===== src/rtl/lsu_ctrl_if.sv =====
// Data-memory port of the MEM-stage load/store sequencer: req/ack handshake,
// word address, byte enables and lane-replicated write data.
interface lsu_ctrl_if;
  logic        mem_req;
  logic        mem_we;
  logic [3:0]  mem_be;
  logic [31:0] mem_addr;
  logic [31:0] mem_wdata;
  logic        mem_ack;
  logic [31:0] mem_rdata;

  modport master (
    output mem_req, mem_we, mem_be, mem_addr, mem_wdata,
    input  mem_ack, mem_rdata
  );

  modport slave (
    input  mem_req, mem_we, mem_be, mem_addr, mem_wdata,
    output mem_ack, mem_rdata
  );
endinterface


===== src/rtl/lsu_ctrl.sv =====
// MEM-stage load/store sequencer: decode, alignment check, req/ack memory access, stall.
// Optional access timeout with bus error is built when LSU_TIMEOUT_EN is defined.
module lsu_ctrl #(
  parameter int unsigned MAX_WAIT = 15
) (
  input  logic              clk,
  input  logic              reset,
  input  logic              req_valid,
  input  logic [31:0]       ir_m,
  input  logic [31:0]       addr,
  input  logic [31:0]       wdata,
  output logic              stall,
  lsu_ctrl_if.master        mem,
  output logic [31:0]       ld_data,
  output logic [1:0]        ld_offset,
  output logic              ld_valid,
  output logic              adel,
  output logic              ades,
  output logic              bus_err
);

  typedef enum logic [1:0] {IDLE, ACCESS, DONE, ERR} state_t;
  typedef enum logic [1:0] {SZ_B, SZ_H, SZ_W} size_t;

  state_t      state;
  size_t       size;
  logic [5:0]  opcode;
  logic        is_load;
  logic        is_store;
  logic        is_mem;
  logic        misaligned;
  logic [3:0]  be_c;
  logic [31:0] wd_c;
  logic        load_q;
  logic [1:0]  off_q;
  logic        unused_ir;

`ifdef LSU_TIMEOUT_EN
  logic [7:0]  wait_cnt;
  logic [7:0]  wait_nxt;
  assign wait_nxt = wait_cnt + 8'd1;
`endif

  assign opcode    = ir_m[31:26];
  assign unused_ir = ^ir_m[25:0];

  always_comb begin
    is_load  = 1'b0;
    is_store = 1'b0;
    size     = SZ_W;
    case (opcode)
      6'b100000, 6'b100100: begin is_load  = 1'b1; size = SZ_B; end
      6'b100001, 6'b100101: begin is_load  = 1'b1; size = SZ_H; end
      6'b100011:            begin is_load  = 1'b1; size = SZ_W; end
      6'b101000:            begin is_store = 1'b1; size = SZ_B; end
      6'b101001:            begin is_store = 1'b1; size = SZ_H; end
      6'b101011:            begin is_store = 1'b1; size = SZ_W; end
      default: ;
    endcase
    is_mem = is_load | is_store;

    case (size)
      SZ_B: begin
        misaligned = 1'b0;
        be_c       = 4'b0001 << addr[1:0];
        wd_c       = {4{wdata[7:0]}};
      end
      SZ_H: begin
        misaligned = addr[0];
        be_c       = addr[1] ? 4'b1100 : 4'b0011;
        wd_c       = {2{wdata[15:0]}};
      end
      default: begin
        misaligned = (addr[1:0] != 2'b00);
        be_c       = 4'b1111;
        wd_c       = wdata;
      end
    endcase

    // Loads always fetch the full word; the WB extension unit picks the lane.
    if (is_load) begin
      be_c = 4'b1111;
      wd_c = '0;
    end
  end

  always_comb begin
    stall = (state == ACCESS) ||
            ((state == IDLE) && req_valid && is_mem && !misaligned);
  end

  always_ff @(posedge clk) begin
    if (reset) begin
      state         <= IDLE;
      mem.mem_req   <= 1'b0;
      mem.mem_we    <= 1'b0;
      mem.mem_be    <= '0;
      mem.mem_addr  <= '0;
      mem.mem_wdata <= '0;
      ld_data       <= '0;
      ld_offset     <= '0;
      ld_valid      <= 1'b0;
      adel          <= 1'b0;
      ades          <= 1'b0;
      bus_err       <= 1'b0;
      load_q        <= 1'b0;
      off_q         <= '0;
`ifdef LSU_TIMEOUT_EN
      wait_cnt      <= '0;
`endif
    end else begin
      ld_valid <= 1'b0;
      adel     <= 1'b0;
      ades     <= 1'b0;
      bus_err  <= 1'b0;
      case (state)
        IDLE: begin
          if (req_valid && is_mem) begin
            if (misaligned) begin
              adel <= is_load;
              ades <= is_store;
            end else begin
              mem.mem_req   <= 1'b1;
              mem.mem_we    <= is_store;
              mem.mem_be    <= be_c;
              mem.mem_addr  <= {addr[31:2], 2'b00};
              mem.mem_wdata <= wd_c;
              load_q        <= is_load;
              off_q         <= addr[1:0];
`ifdef LSU_TIMEOUT_EN
              wait_cnt      <= '0;
`endif
              state         <= ACCESS;
            end
          end
        end
        ACCESS: begin
          if (mem.mem_ack) begin
            mem.mem_req <= 1'b0;
            if (load_q) begin
              ld_data   <= mem.mem_rdata;
              ld_offset <= off_q;
            end
            ld_valid <= load_q;
            state    <= DONE;
          end
`ifdef LSU_TIMEOUT_EN
          else if (wait_nxt == 8'(MAX_WAIT)) begin
            mem.mem_req <= 1'b0;
            bus_err     <= 1'b1;
            state       <= ERR;
          end else begin
            wait_cnt <= wait_nxt;
          end
`endif
        end
        DONE:    state <= IDLE;
        ERR:     state <= IDLE;
        default: state <= IDLE;
      endcase
    end
  end

endmodule


===== src/flat_wrapper.sv =====
// flat-port wrapper written by rule: the top's interface ports become plain ports
module lsu_ctrl_flat 
#(
  parameter int unsigned MAX_WAIT = 15
)
  (clk, reset, req_valid, ir_m, addr, wdata, stall, ld_data, ld_offset, ld_valid, adel, ades, bus_err, mem_mem_req, mem_mem_we, mem_mem_be, mem_mem_addr, mem_mem_wdata, mem_mem_ack, mem_mem_rdata);
  lsu_ctrl_if mem_i ();
  input  logic clk;
  input  logic reset;
  input  logic req_valid;
  input  logic [31:0] ir_m;
  input  logic [31:0] addr;
  input  logic [31:0] wdata;
  output logic stall;
  output logic [31:0] ld_data;
  output logic [1:0] ld_offset;
  output logic ld_valid;
  output logic adel;
  output logic ades;
  output logic bus_err;
  output wire logic [$bits(mem_i.mem_req)-1:0] mem_mem_req;
  output wire logic [$bits(mem_i.mem_we)-1:0] mem_mem_we;
  output wire logic [$bits(mem_i.mem_be)-1:0] mem_mem_be;
  output wire logic [$bits(mem_i.mem_addr)-1:0] mem_mem_addr;
  output wire logic [$bits(mem_i.mem_wdata)-1:0] mem_mem_wdata;
  input wire logic [$bits(mem_i.mem_ack)-1:0] mem_mem_ack;
  input wire logic [$bits(mem_i.mem_rdata)-1:0] mem_mem_rdata;
  assign mem_mem_req = mem_i.mem_req;
  assign mem_mem_we = mem_i.mem_we;
  assign mem_mem_be = mem_i.mem_be;
  assign mem_mem_addr = mem_i.mem_addr;
  assign mem_mem_wdata = mem_i.mem_wdata;
  assign mem_i.mem_ack = mem_mem_ack;
  assign mem_i.mem_rdata = mem_mem_rdata;
  lsu_ctrl #(.MAX_WAIT(MAX_WAIT)) u_core (.clk(clk), .reset(reset), .req_valid(req_valid), .ir_m(ir_m), .addr(addr), .wdata(wdata), .stall(stall), .mem(mem_i), .ld_data(ld_data), .ld_offset(ld_offset), .ld_valid(ld_valid), .adel(adel), .ades(ades), .bus_err(bus_err));
endmodule

===== config.mk =====
export PLATFORM = ihp-sg13g2
export DESIGN_NAME = lsu_ctrl_flat
export DESIGN_NICKNAME = d
export VERILOG_FILES = /design/src/rtl/lsu_ctrl_if.sv /design/src/rtl/lsu_ctrl.sv /design/src/flat_wrapper.sv
export SDC_FILE = /design/constraint.sdc
export NUM_CORES = 1
export LEC_CHECK = 0
export ABC_AREA = 1
export BUFFER_PORTS_ARGS = -buffer_cell sg13g2_buf_2
export CORE_MARGIN = 20
export CORE_UTILIZATION = 35
export CTS_CLUSTER_SIZE = 4
export DETAILED_ROUTE_END_ITERATION = 8
export GPL_TIMING_DRIVEN = 0
export HOLD_SLACK_MARGIN = 0.15
export SETUP_SLACK_MARGIN = 0.15
export SLEW_MARGIN = 20
export SYNTH_ARGS = -nofsm -noshare
export SYNTH_HDL_FRONTEND = slang
export SYNTH_SLANG_ARGS = --single-unit

===== constraint.sdc =====
create_clock -name clk -period 1.7 [get_ports clk]
set_input_delay 0.425 -clock clk [delete_from_list [all_inputs] [get_ports clk]]
set_output_delay 0.425 -clock clk [all_outputs]
set_load 0.05 [all_outputs]

* Word level (Yosys, flattened, before mapping)
Index checks and enable logic that the tools add are counted.
Word-level totals: logic and storage cells 73, output and inout port bits 109, register bits after elaboration 110, bits of input ports 132
Operators by class: bitwise operators 6, equal/unequal tests 15, shift operators 1, reduce and logical (&&, ||, !) cells 21, mux-type cells 17
Operators by type and width (number):
- $pmux W32 S2 | 1
- $eq A6 B6 Y1 const B | 8
- $mux W32 | 1
- $reduce_or A3 Y1 | 4
- $reduce_and A3 Y1 | 3
- $mux W4 | 2
- $pmux W4 S2 | 1
- $mux W2 | 3
- $ne A2 B2 Y1 const B | 3
- $pmux W2 S3 | 1
- $mux W1 | 5
- $not A1 Y1 | 5
- $reduce_or A5 Y1 | 1
- $eq A2 B1 Y1 const B | 2
- $eq A2 B2 Y1 const B | 2
- $logic_and A1 B1 Y1 | 4
- $logic_not A2 Y1 | 2
- $pmux W1 S2 | 2
- $pmux W2 S2 | 1
- $reduce_and A4 Y1 | 1
- $reduce_bool A2 Y1 | 2
- $reduce_or A4 Y1 | 1
- $shl A1 B2 Y4 const A | 1
- $reduce_or A2 Y1 | 1
- 3 further kinds | 3

* Logic depth before layout (Yosys ltp)
Gate-level depths: netlist (run 1).
depth in word-level cells 8, gate-level depth with buffers 13, gate-level depth less buffers 9

* Worst setup path after synthesis (run 1)
OpenSTA, ideal clock, no wires.
path type input -> output, start point in ir_m[31], end point out stall, required time 1275 ps, path buffers 4, stages on the path 12, arrival time 1285 ps, path slack -10 ps, cells stage by stage inv_2 -> nor2_2 -> nand2_1 -> buf_4 -> nand2_2 -> nand2_2 -> nor2_2 -> buf_8 -> inv_8 -> buf_16 -> buf_16 -> nand2b_1
On the way: cells in the longest elaborated chain, start to end 8, elaborated cells between the ends (all ways) 23, classes of those cells eq/ne (9); mux (4); bitwise (1); reduce/logical (9)
RTL lines:
- start: declaration | RTL line flat_wrapper.sv:11 | input logic [31:0] ir_m;
- $eq A6 B6 Y1 | RTL line lsu_ctrl.sv:51 | case (opcode)
- $reduce_or A3 Y1 (no source line)
- $pmux W2 S2 | RTL line lsu_ctrl.sv:51
- $eq A2 B1 Y1 or $logic_not A2 Y1 (tied branches) | RTL line lsu_ctrl.sv:62 | case (size)
- $pmux W1 S2 | RTL line lsu_ctrl.sv:62
- $logic_not A1 Y1 | RTL line lsu_ctrl.sv:89 | ((state == IDLE) && req_valid && is_mem && !misaligned);
- $logic_and A1 B1 Y1 (*) | RTL line lsu_ctrl.sv:89
- $logic_or A1 B1 Y1 (*) | RTL line lsu_ctrl.sv:88 | stall = (state == ACCESS) ||
- end: declaration | RTL line flat_wrapper.sv:14 | output logic stall;
Every way passes the cells marked *; elsewhere a longest branch is shown, timed or not.

* Final worst setup path (run 1)
Ends and elaborated chain as after synthesis.

==> flow_summary.rst, run 1 <==
.. list-table::
   :header-rows: 1

   * - Metric
     - Value
   * - Status
     - finished, violations left
   * - Violated checks
     - max-fanout violations, negative setup slack
   * - Cell Pwr Density
     - 440.5 nW/um^2
   * - P&R area growth vs syn
     - 41.52%
   * - Largest net degree at the start of global routing
     - 17
   * - Count of buffers from port buffering
     - 210
   * - Antenna Violating Nets Remaining
     - 0
   * - DRC violation total after the first TritonRoute iteration
     - 137
   * - Final worst path period need
     - 1.838 ns
   * - Std-Cell Core Area
     - 26920 sq um
   * - Critical path's largest stage delay
     - 0.09 ns
   * - Vias in the first global route
     - between 5000 and 6000
   * - Initial antenna violation count
     - 0
   * - Placement Cell Area
     - 12640 sq um
   * - Unique cell type count in the Yosys netlist
     - 26
   * - Routed wire length on Metal4
     - 418 microns
   * - Main combinational cell family by area after synthesis
     - simple AND/OR/NAND/NOR gates
   * - Unrepaired setup endpoints after global routing
     - true
   * - Tap cells
     - 0
   * - Hold Violations, Final
     - 0
   * - Fraction of layout instances using a drive strength above 1
     - between 30% and 40%
   * - Metal3 WL post-DR
     - 11950 microns
   * - Die width
     - around 210 microns
   * - Total power
     - 0.006025 W
   * - Max-fanout violation count
     - 1
   * - Residual overflow from global routing
     - 0
   * - DRC
     - 0
   * - Worst hold slack after final layout
     - 0.2830 ns
   * - TritonCTS clock tree
     - done
   * - Post-CTS clock slew at the launch and capture registers of the worst setup and hold paths
     - 0.03 ns
   * - Max cap viols
     - 0
   * - Dominant cell type by area after synthesis
     - sg13g2_dfrbpq_1
   * - Wire length per cell after detailed routing
     - 26.43 microns
   * - Cell class contributing the biggest share of worst-path delay
     - buffers and inverters
   * - Largest cells by area after synthesis
     - sg13g2_dfrbpq_1 56%, sg13g2_nand2_1 6.8%, sg13g2_a21oi_1 6.4%
   * - Buf+Inv Stages, Crit Path
     - 10
   * - Leakage power
     - 901.4 nW
   * - Floorplan row count
     - 43
   * - Ports placed on the boundary
     - 241
   * - TritonCTS Buffers
     - 17
   * - Post-synthesis compound-gate area fraction
     - 12.20%
   * - Worst path most repeated cell
     - sg13g2_buf_16
   * - Worst hold path class
     - reg -> reg
   * - Mean cell area of the mapped netlist
     - 16.58 sq um
   * - Later-pin clock latency in the skew report
     - 0.30 ns
   * - Effective utilization at floorplan
     - 35.91%
   * - Slowest stage cell, crit path
     - sg13g2_nor2_2
   * - Fmax
     - 0.5441 GHz
   * - Number of antenna diodes
     - 0
   * - Worst ir drop on vdd
     - roughly 0.0066 V
   * - Critical path arrival
     - around 1.4 ns
   * - Number of endpoints failing setup at the final stage
     - 1
   * - Die area
     - 42510 sq um
   * - Endpoint kind of the worst setup timing path
     - output port
   * - Summed area of non-filler cells in the final layout
     - around 14000 sq um
   * - Worst-case clock skew
     - ~0.0029 ns
   * - Net count, final
     - 1104
   * - Sequential cell area fraction in the yosys report
     - 55.75%
   * - CP cell instances
     - buf_16 > inv_8 > nor2_2 > nand2_1 > buf_4 > nand2_2 > nand2_2 > nor2_2 > buf_8 > inv_8 > buf_16 > buf_16 > buf_16 > buf_16 > nand2b_2 > buf_8
   * - Transition time of the tightest slew-check pin
     - 0.2730 ns
   * - CTS root buffer
     - sg13g2_buf_8
   * - Count of mapped cells out of synthesis
     - around 580
   * - Post-route worst setup slack
     - -0.1379 ns
   * - Mapped cell area
     - 9665 sq um
   * - Crit-path max FO
     - 3
   * - Mean number of vias per cell
     - 4.869
   * - Simple-gate share of the synthesized area
     - roughly a fifth
   * - Final GP Congestion
     - 0.5515
   * - Post-synthesis sequential element count
     - 110
   * - HPWL after detailed placement
     - 21150 microns
   * - H-tree lvl count
     - 4
   * - WL Metal2
     - 13330 microns
   * - Worst Setup Path Type
     - in -> out
   * - Vias after detailed routing
     - 4733
   * - Rel. slew slack
     - roughly 90%
   * - Global-route wire length before repair
     - 36990 microns
   * - Total wire length after detailed routing
     - 25690 microns
   * - Die height
     - 206.2 microns
   * - Deepest clock path buffer count
     - 2
   * - Syn. warnings
     - 1
   * - 1st-pass router iterations
     - 4
   * - Total track usage
     - 8.035%
   * - Total number of clock tree sinks
     - between 100 and 150
   * - Setup total negative slack
     - -0.1379 ns
   * - Fin crit share
     - 108.1%
   * - Number of max-slew violations in the final report
     - 0
   * - Synthesized-area fraction occupied by xor and xnor cells
     - 0%
   * - WP data required
     - around 1.3 ns
   * - Nature of the critical path startpoint
     - input port
   * - Fraction of post-synthesis cell area in the top cell type by area
     - 55.75%
   * - Proportion of synthesized area in mux cells
     - less than 1%
==> registers in the layout, summed over array words and instances, names as in the netlist <==
name,flops
u_core.adel,1
u_core.ades,1
u_core.ld_data,32
u_core.ld_offset,2
u_core.ld_valid,1
u_core.load_q,1
u_core.mem.mem_addr,30
u_core.mem.mem_be,4
u_core.mem.mem_req,1
u_core.mem.mem_wdata,32
u_core.mem.mem_we,1
u_core.off_q,2
u_core.state,2
==> cells in the mapped netlist <==
master           instances
sg13g2_dfrbpq_1        110
sg13g2_nand2_1          90
sg13g2_a21oi_1          68
sg13g2_nor2_1           62
sg13g2_inv_1            50
sg13g2_o21ai_1          46
sg13g2_nor3_1           35
sg13g2_buf_1            21
sg13g2_nand2_2          20
sg13g2_nor2_2           12
sg13g2_nand3_1          11
sg13g2_a21oi_2          10
sg13g2_nor2b_1           8
sg13g2_buf_8             7
sg13g2_buf_16            5
sg13g2_buf_2             5
sg13g2_buf_4             5
sg13g2_nand2b_1          5
sg13g2_mux2_1            4
sg13g2_inv_2             2
sg13g2_nor3_2            2
sg13g2_inv_8             1
sg13g2_nor2b_2           1
sg13g2_nor4_1            1
sg13g2_tiehi             1
sg13g2_tielo             1
==> cell usage in the layout (no fill, tap or decap), types with 8 or more instances in the layout <==
| cell | count |
|---|---|
| sg13g2_nor2_1 | 62 |
| sg13g2_buf_8 | 10 |
| sg13g2_tiehi | 110 |
| sg13g2_nand2_1 | 90 |
| sg13g2_buf_2 | 218 |
| sg13g2_nor2_2 | 12 |
| sg13g2_buf_1 | 62 |
| sg13g2_a21oi_2 | 12 |
| sg13g2_a21oi_1 | 66 |
| sg13g2_nor3_1 | 34 |
| sg13g2_inv_1 | 52 |
| sg13g2_nand2_2 | 20 |
| sg13g2_nor2b_1 | 8 |
| sg13g2_buf_16 | 24 |
| sg13g2_nand3_1 | 11 |
| sg13g2_dfrbpq_1 | 110 |
| sg13g2_o21ai_1 | 46 |
==> worst reg2reg max path, stage delays in order, from the launching register on <==
cell             delay, ns
sg13g2_dfrbpq_1       0.19
sg13g2_nor3_2         0.13
sg13g2_nand2_2        0.08
sg13g2_nor2_2         0.08
sg13g2_buf_8          0.09
sg13g2_buf_1          0.20
sg13g2_buf_16         0.13
sg13g2_buf_2          0.14
sg13g2_buf_16         0.10
sg13g2_buf_2          0.15
sg13g2_nand2_2        0.08
sg13g2_a21oi_2        0.08
==> routing by layer <==
metal	vias to the layer above	track usage (%)	part of all wire, %
Metal4	0	0	1.6
Metal1	2613	-	-
Metal2	2069	19.19	52
Metal5	-	0	0
Metal3	51	13.55	46
==> what timing repair did <==
item	4_1_cts	5_1_grt
resized for setup	17	8
endpoints found under the setup margin	10	50
hold buffers	0	0
pin swaps	6	5
setup buffers	10	2
==> worst paths after layout <==
path | startpoint | endpoint | slack (ns) | depth (start not counted)
min | u_core.ld_data[25] | u_core.ld_data[25] | 0.28 | 2
max | ir_m[31] | stall | -0.14 | 16
max reg2reg | u_core.state[1] | u_core.mem.mem_wdata[19] | 0.13 | 11
min reg2reg | u_core.ld_data[25] | u_core.ld_data[25] | 0.28 | 2
==> logic make-up after synthesis <==
kind of cell,count (synthesis)
multiplexers,4
buffers and inverters,96
AND/OR/NAND/NOR,247
AO/OA/AOI/OAI,124
other,2
flip-flops,110
==> cell type report <==
type / instances / area [sq um]
timing repair buffer: 259 / 2413
clock buffer: 17 / 749.3
multi-input combinational: 375 / 3319
clock inverter: 2 / 10.89
sequential: 110 / 5389
fill: 1631 / 13240
inverter: 53 / 315.7
tie: 113 / 820.1
buffer: 43 / 662.3
==> power by group <==
part | internal [W] | switching (W) | total, W
Clock | 0.00141 | 0.000751 | 0.00216
Sequential | 0.00353 | 0.00000578 | 0.00353
Combinational | 0.000136 | 0.000193 | 0.000329
==> stage by stage <==
| stage | instances | util, % | setup WS (ns) |
|---|---|---|---|
| 2_1_floorplan | 694 | - | -0.009689 |
| 3_3_place_gp | 904 | 45.98 | -0.2368 |
| 3_5_place_dp | 941 | 46.98 | -0.7341 |
| 4_1_cts | 970 | 50.61 | -0.1808 |
| 5_1_grt | 972 | 50.82 | -0.1977 |
| 6_report | 972 | 50.82 | -0.1379 |
No activity file was read; power rests on OpenSTA's default activity.
==> run 2, diff against run 1 <==
==> constraint.sdc (replaced) <==
create_clock -name clk -period 1.8 [get_ports clk]
set_input_delay 0.45 -clock clk [delete_from_list [all_inputs] [get_ports clk]]
set_output_delay 0.45 -clock clk [all_outputs]
set_load 0.05 [all_outputs]
==> flow_summary.rst, run 2 (synthesis gave the netlist of run 1 again) <==
.. list-table::
   :header-rows: 1

   * - Metric
     - Value
   * - Die width
     - 206.2 microns (unchanged)
   * - Tap cells
     - 0 (unchanged)
   * - Global-route wire length before repair
     - 36990 microns (unchanged)
   * - Later-pin clock latency in the skew report
     - 0.30 ns (about the same)
   * - GR Metal4 Demand/Resource
     - 0% (unchanged)
   * - Number of filler instances in the final layout
     - 1630 (-0.061%)
   * - Number of max-slew violations in the final report
     - 0 (unchanged)
   * - Fmax
     - 0.5299 GHz
   * - Endpoint kind of the worst setup timing path
     - output port
   * - Initial antenna violation count
     - 0 (unchanged)
   * - Number of endpoints failing setup at the final stage
     - 1 (unchanged)
   * - Most common cell after layout, fill and taps aside
     - sg13g2_buf_2
   * - Status
     - finished, violations left
   * - Deepest clock path buffer count
     - 2 (unchanged)
   * - Critical path arrival
     - 1.44 ns (+0.03 ns)
   * - Crit-path max FO
     - 3 (unchanged)
   * - Total track usage
     - 8.035% (unchanged)
   * - CTS root buffer
     - sg13g2_buf_8
   * - Setup total negative slack
     - -0.08721 ns (+0.05067 ns)
   * - Die height
     - 206.2 microns (unchanged)
   * - Most used cells in the layout excluding fill and tap cells
     - 216 x sg13g2_buf_2, 110 x sg13g2_dfrbpq_1, 110 x sg13g2_tiehi
   * - Worst ir drop on vdd
     - 0.006207 V (-5.6%)
   * - Fin crit share
     - 104.8%
   * - Net count, final
     - 1104 (unchanged)
   * - DRC violation total after the first TritonRoute iteration
     - 133 (-2.9%)
   * - Antenna Violating Nets Remaining
     - 0 (unchanged)
   * - Metal2 demand-to-capacity share in global routing
     - 19.19% (unchanged)
   * - Worst path most repeated cell
     - sg13g2_buf_16
   * - Die area
     - 42510 sq um (unchanged)
   * - Leakage power
     - 901.9 nW (about the same)
   * - Max cap viols
     - 0 (unchanged)
   * - Wire length per cell after detailed routing
     - 26.45 microns (about the same)
   * - Slowest stage cell, crit path
     - sg13g2_nor2_2
   * - Std-Cell Core Area
     - 26920 sq um (unchanged)
   * - Final worst path period need
     - 1.887 ns
   * - Most congested layer reported by global routing
     - Metal2
   * - Critical path's largest stage delay
     - 0.09 ns (about the same)
   * - Fraction of layout instances using a drive strength above 1
     - 31.48% (-0.31 points)
   * - Cell total after placement
     - 941 (unchanged)
   * - HPWL after detailed placement
     - 21150 microns (unchanged)
   * - Vias in the first global route
     - 5074 (unchanged)
   * - Post-CTS clock slew at the launch and capture registers of the worst setup and hold paths
     - 0.03 ns (about the same)
   * - Total number of clock tree sinks
     - 110 (unchanged)
   * - Residual overflow from global routing
     - 0 (unchanged)
   * - Largest net degree at the start of global routing
     - 17 (unchanged)
   * - Cell Pwr Density
     - 416.2 nW/um^2 (-5.5%)
   * - Count of buffers from port buffering
     - 210 (unchanged)
   * - Transition time of the tightest slew-check pin
     - 0.2725 ns (-0.0004377 ns)
   * - Post-route worst setup slack
     - -0.08721 ns (+0.05067 ns)
   * - Effective utilization at floorplan
     - 35.91% (unchanged)
   * - CP cell instances
     - buf_16 > inv_8 > nor2_2 > nand2_1 > buf_4 > nand2_2 > nand2_2 > nor2_2 > buf_8 > inv_8 > buf_16 > buf_16 > buf_16 > buf_16 > nand2b_2 > buf_8
   * - TritonCTS clock tree
     - done
   * - Violated checks
     - max-fanout violations, negative setup slack
   * - Ports placed on the boundary
     - 241 (unchanged)
   * - Unrepaired setup endpoints after global routing
     - true
   * - Hold Violations, Final
     - 0 (unchanged)
   * - 1st-pass router iterations
     - 4 (unchanged)
   * - Max-fanout violation count
     - 1 (unchanged)
   * - Post-Layout Cell Count
     - 972 (unchanged)
   * - P&R area growth vs syn
     - 41.41% (about the same)
   * - TritonCTS Buffers
     - 17 (unchanged)
   * - Vias after detailed routing
     - 4731 (-0.042%)
   * - Number of antenna diodes
     - 0 (unchanged)
   * - H-tree lvl count
     - 4 (unchanged)
   * - Floorplan row count
     - 43 (unchanged)
   * - Total wire length after detailed routing
     - 25710 microns (about the same)
   * - Rel. slew slack
     - 89.13% (about the same)
   * - Worst hold path class
     - reg -> reg
   * - Global-route Metal3 utilization
     - 13.55% (unchanged)
   * - Registers with the most flip-flops
     - u_core.ld_data (32), u_core.mem.mem_wdata (32), u_core.mem.mem_addr (30)
   * - WP data required
     - 1.35 ns (+0.08 ns)
   * - Nature of the critical path startpoint
     - input port
   * - DRC
     - 0 (unchanged)
   * - Mean number of vias per cell
     - 4.867 (about the same)
   * - Worst Setup Path Type
     - in -> out
   * - Worst-case clock skew
     - 0.002700 ns (-0.0001966 ns)
   * - Final GP Congestion
     - 0.5515 (unchanged)
## run 2: cell types whose count changed in the layout (fill, tap and decap cells not counted)
cell | before | now
sg13g2_buf_1 | 62 | 64
sg13g2_buf_2 | 218 | 216
sg13g2_nor3_1 | 34 | 35
sg13g2_nor3_2 | 3 | 2
## run 2: timing repair
item | 4_1_cts | 5_1_grt
gates resized for setup | 17 | 5
setup buffers | 10 | 2
endpoints found under the setup margin | 10 | 11
hold buffers | 0 | 0
pin swaps | 6 | 5
## run 2: per-layer routing
metal	wire length, microns	part of all wire, %
Metal5	0	0
Metal3	11960	47
Metal2	13460	52
Metal4	284	1.1
## run 2: final cells by class
cell class | instances | area, sq um | area share [%]
multi-input cells | 375 | 3311 | 24.23
flip-flops and latches | 110 | 5389 | 39.43
clock buffers | 17 | 749.3 | 5.483
tie cells | 113 | 820.1 | 6.000
inverters | 53 | 315.7 | 2.310
plain buffers | 43 | 662.3 | 4.845
clock inverters | 2 | 10.89 | 0.07965
repair buffers | 259 | 2410 | 17.63
## run 2: critical path: cells and delay by family
family	cells	cell delay, ns
buf+inv	10	0.64
simple gates	6	0.36
## run 2: final timing paths
| kind | cells after the start | end | slack [ns] | startpoint |
|---|---|---|---|---|
| setup reg to reg | 11 | u_core.mem.mem_wdata[19] | 0.16 | u_core.state[1] |
| hold reg to reg | 2 | u_core.ld_data[25] | 0.28 | u_core.ld_data[25] |
| hold / removal | 2 | u_core.ld_data[25] | 0.28 | u_core.ld_data[25] |
| setup / recovery | 16 | stall | -0.09 | ir_m[31] |
## run 2: metrics by stage
stage	total power [W]	utilization, %	cell area (sq um)	hold slack, ns	worst slack [ns]
final	0.005689	50.78	13670	0.2830	-0.08721
after global routing	0.005843	50.78	13670	0.2905	-0.1477
after detailed placement	0.003661	46.98	12640	0.2791	-0.6841
after CTS	0.005724	50.61	13620	0.2886	-0.1308
after floorplan	0.003522	-	10470	0.2908	0.04031
after global placement	0.003649	45.98	12380	0.2756	-0.1868
## run 2: where the power goes
group	switching, W	internal (W)
logic	0.000183	0.000128
clock network	0.000708	0.00133
registers	0.00000545	0.00333
total	0.000896	0.00479
==> run 3, diff against run 2 <==
--- a/config.mk
+++ b/config.mk
@@ -8,11 +8,12 @@
 export ABC_AREA = 1
 export BUFFER_PORTS_ARGS = -buffer_cell sg13g2_buf_2
 export CORE_MARGIN = 20
-export CORE_UTILIZATION = 35
+export CORE_UTILIZATION = 30
 export CTS_CLUSTER_SIZE = 4
 export DETAILED_ROUTE_END_ITERATION = 8
 export GPL_TIMING_DRIVEN = 0
 export HOLD_SLACK_MARGIN = 0.15
+export PLACE_DENSITY = 0.64
 export SETUP_SLACK_MARGIN = 0.15
 export SLEW_MARGIN = 20
 export SYNTH_ARGS = -nofsm -noshare
==> flow_summary.rst, run 3 (synthesis gave the netlist of run 1 again) <==
.. list-table::
   :header-rows: 1

   * - Metric
     - Value
   * - Fin crit share
     - 103.6% (-1.3 points)
   * - Wire length per cell after detailed routing
     - 27.13 microns (+2.6%)
   * - Endpoint kind of the worst setup timing path
     - output port
   * - Slowest stage cell, crit path
     - sg13g2_buf_8
   * - P&R area growth vs syn
     - 40.64%
   * - Status
     - finished, violations left
   * - Std-Cell Core Area
     - 31130 sq um (+16%)
   * - CTS root buffer
     - sg13g2_buf_8
   * - Number of endpoints failing setup at the final stage
     - 1 (unchanged)
   * - Crit path depth
     - 14 (-2)
   * - Post-CTS clock slew at the launch and capture registers of the worst setup and hold paths
     - 0.03 ns (about the same)
   * - Floorplan row count
     - 46 (+7.0%)
   * - Cell Pwr Density
     - 419.3 nW/um^2 (+0.74%)
   * - Worst hold path class
     - reg -> reg
   * - Worst-case reg-to-reg path depth
     - 11 (unchanged)
   * - Count of buffers from port buffering
     - 210 (unchanged)
   * - Nature of the critical path startpoint
     - input port
   * - CP cell instances
     - buf_16 > inv_8 > nor2_2 > nand2_2 > a21oi_2 > nand2_2 > nor2_2 > buf_8 > inv_8 > buf_16 > buf_16 > buf_16 > nand2b_1 > buf_8
   * - TritonCTS clock tree
     - done
   * - Global-route wire length before repair
     - 38150 microns (+3.1%)
   * - Most used cells in the layout excluding fill and tap cells
     - 216 x sg13g2_buf_2, 110 x sg13g2_dfrbpq_1, 110 x sg13g2_tiehi
   * - Capturing point of the worst reg2reg path
     - u_core.mem.mem_wdata[3]
   * - Largest net degree at the start of global routing
     - 17 (unchanged)
   * - Fraction of layout instances using a drive strength above 1
     - 31.37% (-0.11 points)
   * - Violated checks
     - max-fanout violations, negative setup slack
   * - Fmax
     - 0.5365 GHz (+1.2%)
   * - Reg2Reg Launch Point
     - u_core.state[1]
   * - Total power
     - 0.005700 W (+0.19%)
   * - Most common cell after layout, fill and taps aside
     - sg13g2_buf_2
   * - TritonCTS Buffers
     - 17 (unchanged)
   * - Net count, final
     - 1101 (-0.27%)
   * - Crit-path max FO
     - 3 (unchanged)
   * - Worst Setup EP
     - stall
   * - Transition time of the tightest slew-check pin
     - 0.3217 ns (+0.04913 ns)
   * - DRC violation total after the first TritonRoute iteration
     - 168 (+26%)
   * - Die width
     - 219.5 microns (+6.5%)
   * - Cell class contributing the biggest share of worst-path delay
     - buffers and inverters
   * - Number of filler instances in the final layout
     - 1931 (+18%)
   * - Number of antenna diodes
     - 0 (unchanged)
   * - Vias in the first global route
     - 5176 (+2.0%)
   * - Registers with the most flip-flops
     - u_core.ld_data (32), u_core.mem.mem_wdata (32), u_core.mem.mem_addr (30)
   * - Number of max-slew violations in the final report
     - 0 (unchanged)
   * - Leakage power
     - 1175 nW (+30%)
   * - Ports placed on the boundary
     - 241 (unchanged)
   * - Total track usage
     - 7.266% (-0.77 points)
   * - Initial antenna violation count
     - 0 (unchanged)
   * - Hold Violations, Final
     - 0 (unchanged)
   * - HPWL after detailed placement
     - 21480 microns (+1.5%)
   * - Worst-case clock skew
     - 0.002748 ns (+0.00004780 ns)
   * - Total number of clock tree sinks
     - 110 (unchanged)
   * - Total wire length after detailed routing
     - 26290 microns (+2.3%)
   * - Max-fanout violation count
     - 1 (unchanged)
   * - Worst Setup SP
     - ir_m[31]
   * - H-tree lvl count
     - 4 (unchanged)
   * - Final GP Congestion
     - 0.5807 (+5.3%)
   * - Worst ir drop on vdd
     - 0.004936 V (-20%)
   * - Vias after detailed routing
     - 4792 (+1.3%)
   * - Worst hold slack after final layout
     - 0.2824 ns (-0.0005940 ns)
   * - Summed area of non-filler cells in the final layout
     - 13590 sq um (-0.54%)
   * - Effective utilization at floorplan
     - 31.05% (-4.9 points)
   * - Post-route worst setup slack
     - -0.06407 ns (+0.02314 ns)
   * - Worst Setup Path Type
     - in -> out
   * - WP data required
     - 1.35 ns (about the same)
   * - DRC
     - 0 (unchanged)
   * - Residual overflow from global routing
     - 0 (unchanged)
   * - 1st-pass router iterations
     - 4 (unchanged)
   * - Rel. slew slack
     - 87.17% (-2.0 points)
   * - Mean number of vias per cell
     - 4.945 (+1.6%)
   * - Worst path most repeated cell
     - sg13g2_buf_16
   * - Tap cells
     - 0 (unchanged)
   * - Max cap viols
     - 0 (unchanged)
   * - Final worst path period need
     - 1.864 ns (-0.02314 ns)
   * - Unrepaired setup endpoints after global routing
     - true
   * - Die height
     - 219.5 microns (+6.5%)
   * - Later-pin clock latency in the skew report
     - 0.30 ns (about the same)
   * - Critical path arrival
     - 1.41 ns (-0.03 ns)
   * - Worst-case register-to-register setup slack
     - 0.27 ns (+0.11 ns)
   * - Antenna Violating Nets Remaining
     - 0 (unchanged)
   * - Worst slack, placed
     - -0.4449 ns (+0.2392 ns)
   * - Die area
     - 48180 sq um (+13%)
   * - Deepest clock path buffer count
     - 2 (unchanged)
   * - Placement Cell Area
     - 12640 sq um (unchanged)
   * - Critical path's largest stage delay
     - 0.10 ns (about the same)
   * - Buf+Inv Stages, Crit Path
     - 8 (-2)
## run 3: cell count changes in the layout (fill, tap and decap cells not counted), sizes merged
cell  delta
buf      -3
## run 3: metal layers
| layer | global-route usage [%] | vias up | wire [microns] | part of all wire (%) |
|---|---|---|---|---|
| Metal5 | 0 | - | 0 | 0 |
| Metal4 | 0.04580 | 0 | 452 | 1.7 |
| Metal3 | 12.18 | 49 | 12490 | 48 |
| Metal2 | 17.39 | 2128 | 13340 | 51 |
| Metal1 | - | 2615 | - | - |
## run 3: area by class of cell
class                   count  area [sq um]  share of cell area, %
plain buffers              43         662.3                  4.872
clock buffers              17         749.3                  5.513
clock inverters             2         10.89                0.08009
inverters                  53         315.7                  2.322
multi-input cells         375          3306                  24.32
flip-flops and latches    110          5389                  39.64
tie cells                 113         820.1                  6.033
repair buffers            256          2341                  17.22
## run 3: worst min-delay path: stages (launching register included)
cell             delay [ns]
sg13g2_dfrbpq_1        0.17
sg13g2_inv_1           0.03
sg13g2_a21oi_1         0.05
## run 3: worst min path at each step
stage,start,to,slack [ns],cells after the start
2_1_floorplan,u_core.off_q[0],u_core.off_q[0],0.29,2
3_3_place_gp,u_core.ld_offset[1],u_core.ld_offset[1],0.28,2
3_5_place_dp,u_core.ld_data[27],u_core.ld_data[27],0.28,2
4_1_cts,u_core.ld_data[27],u_core.ld_data[27],0.29,2
5_1_grt,addr[28],u_core.mem.mem_addr[28],0.29,3
6_report,u_core.ld_data[27],u_core.ld_data[27],0.28,2
## run 3: through the flow
step | setup TNS, ns | std cells | utilization (%)
final | -0.06407 | 969 | 43.66
after global routing | -0.1342 | 969 | 43.66
after CTS | -0.09147 | 969 | 43.62
after detailed placement | -3.003 | 941 | 40.62
after global placement | -0.1891 | 904 | 39.75
after floorplan | 0 | 694 | -
## run 3: timing repair
action	in CTS	in global routing
pin swaps	6	4
hold buffers	0	0
gates cloned	0	0
endpoints found under the setup margin	9	16
setup buffers	9	0
gates resized for setup	13	3
## run 3: power breakdown
part	switching [W]	internal, W
clock	0.000720	0.00134
sequential	0.00000546	0.00333
combinational	0.000183	0.000126
total	0.000909	0.00479
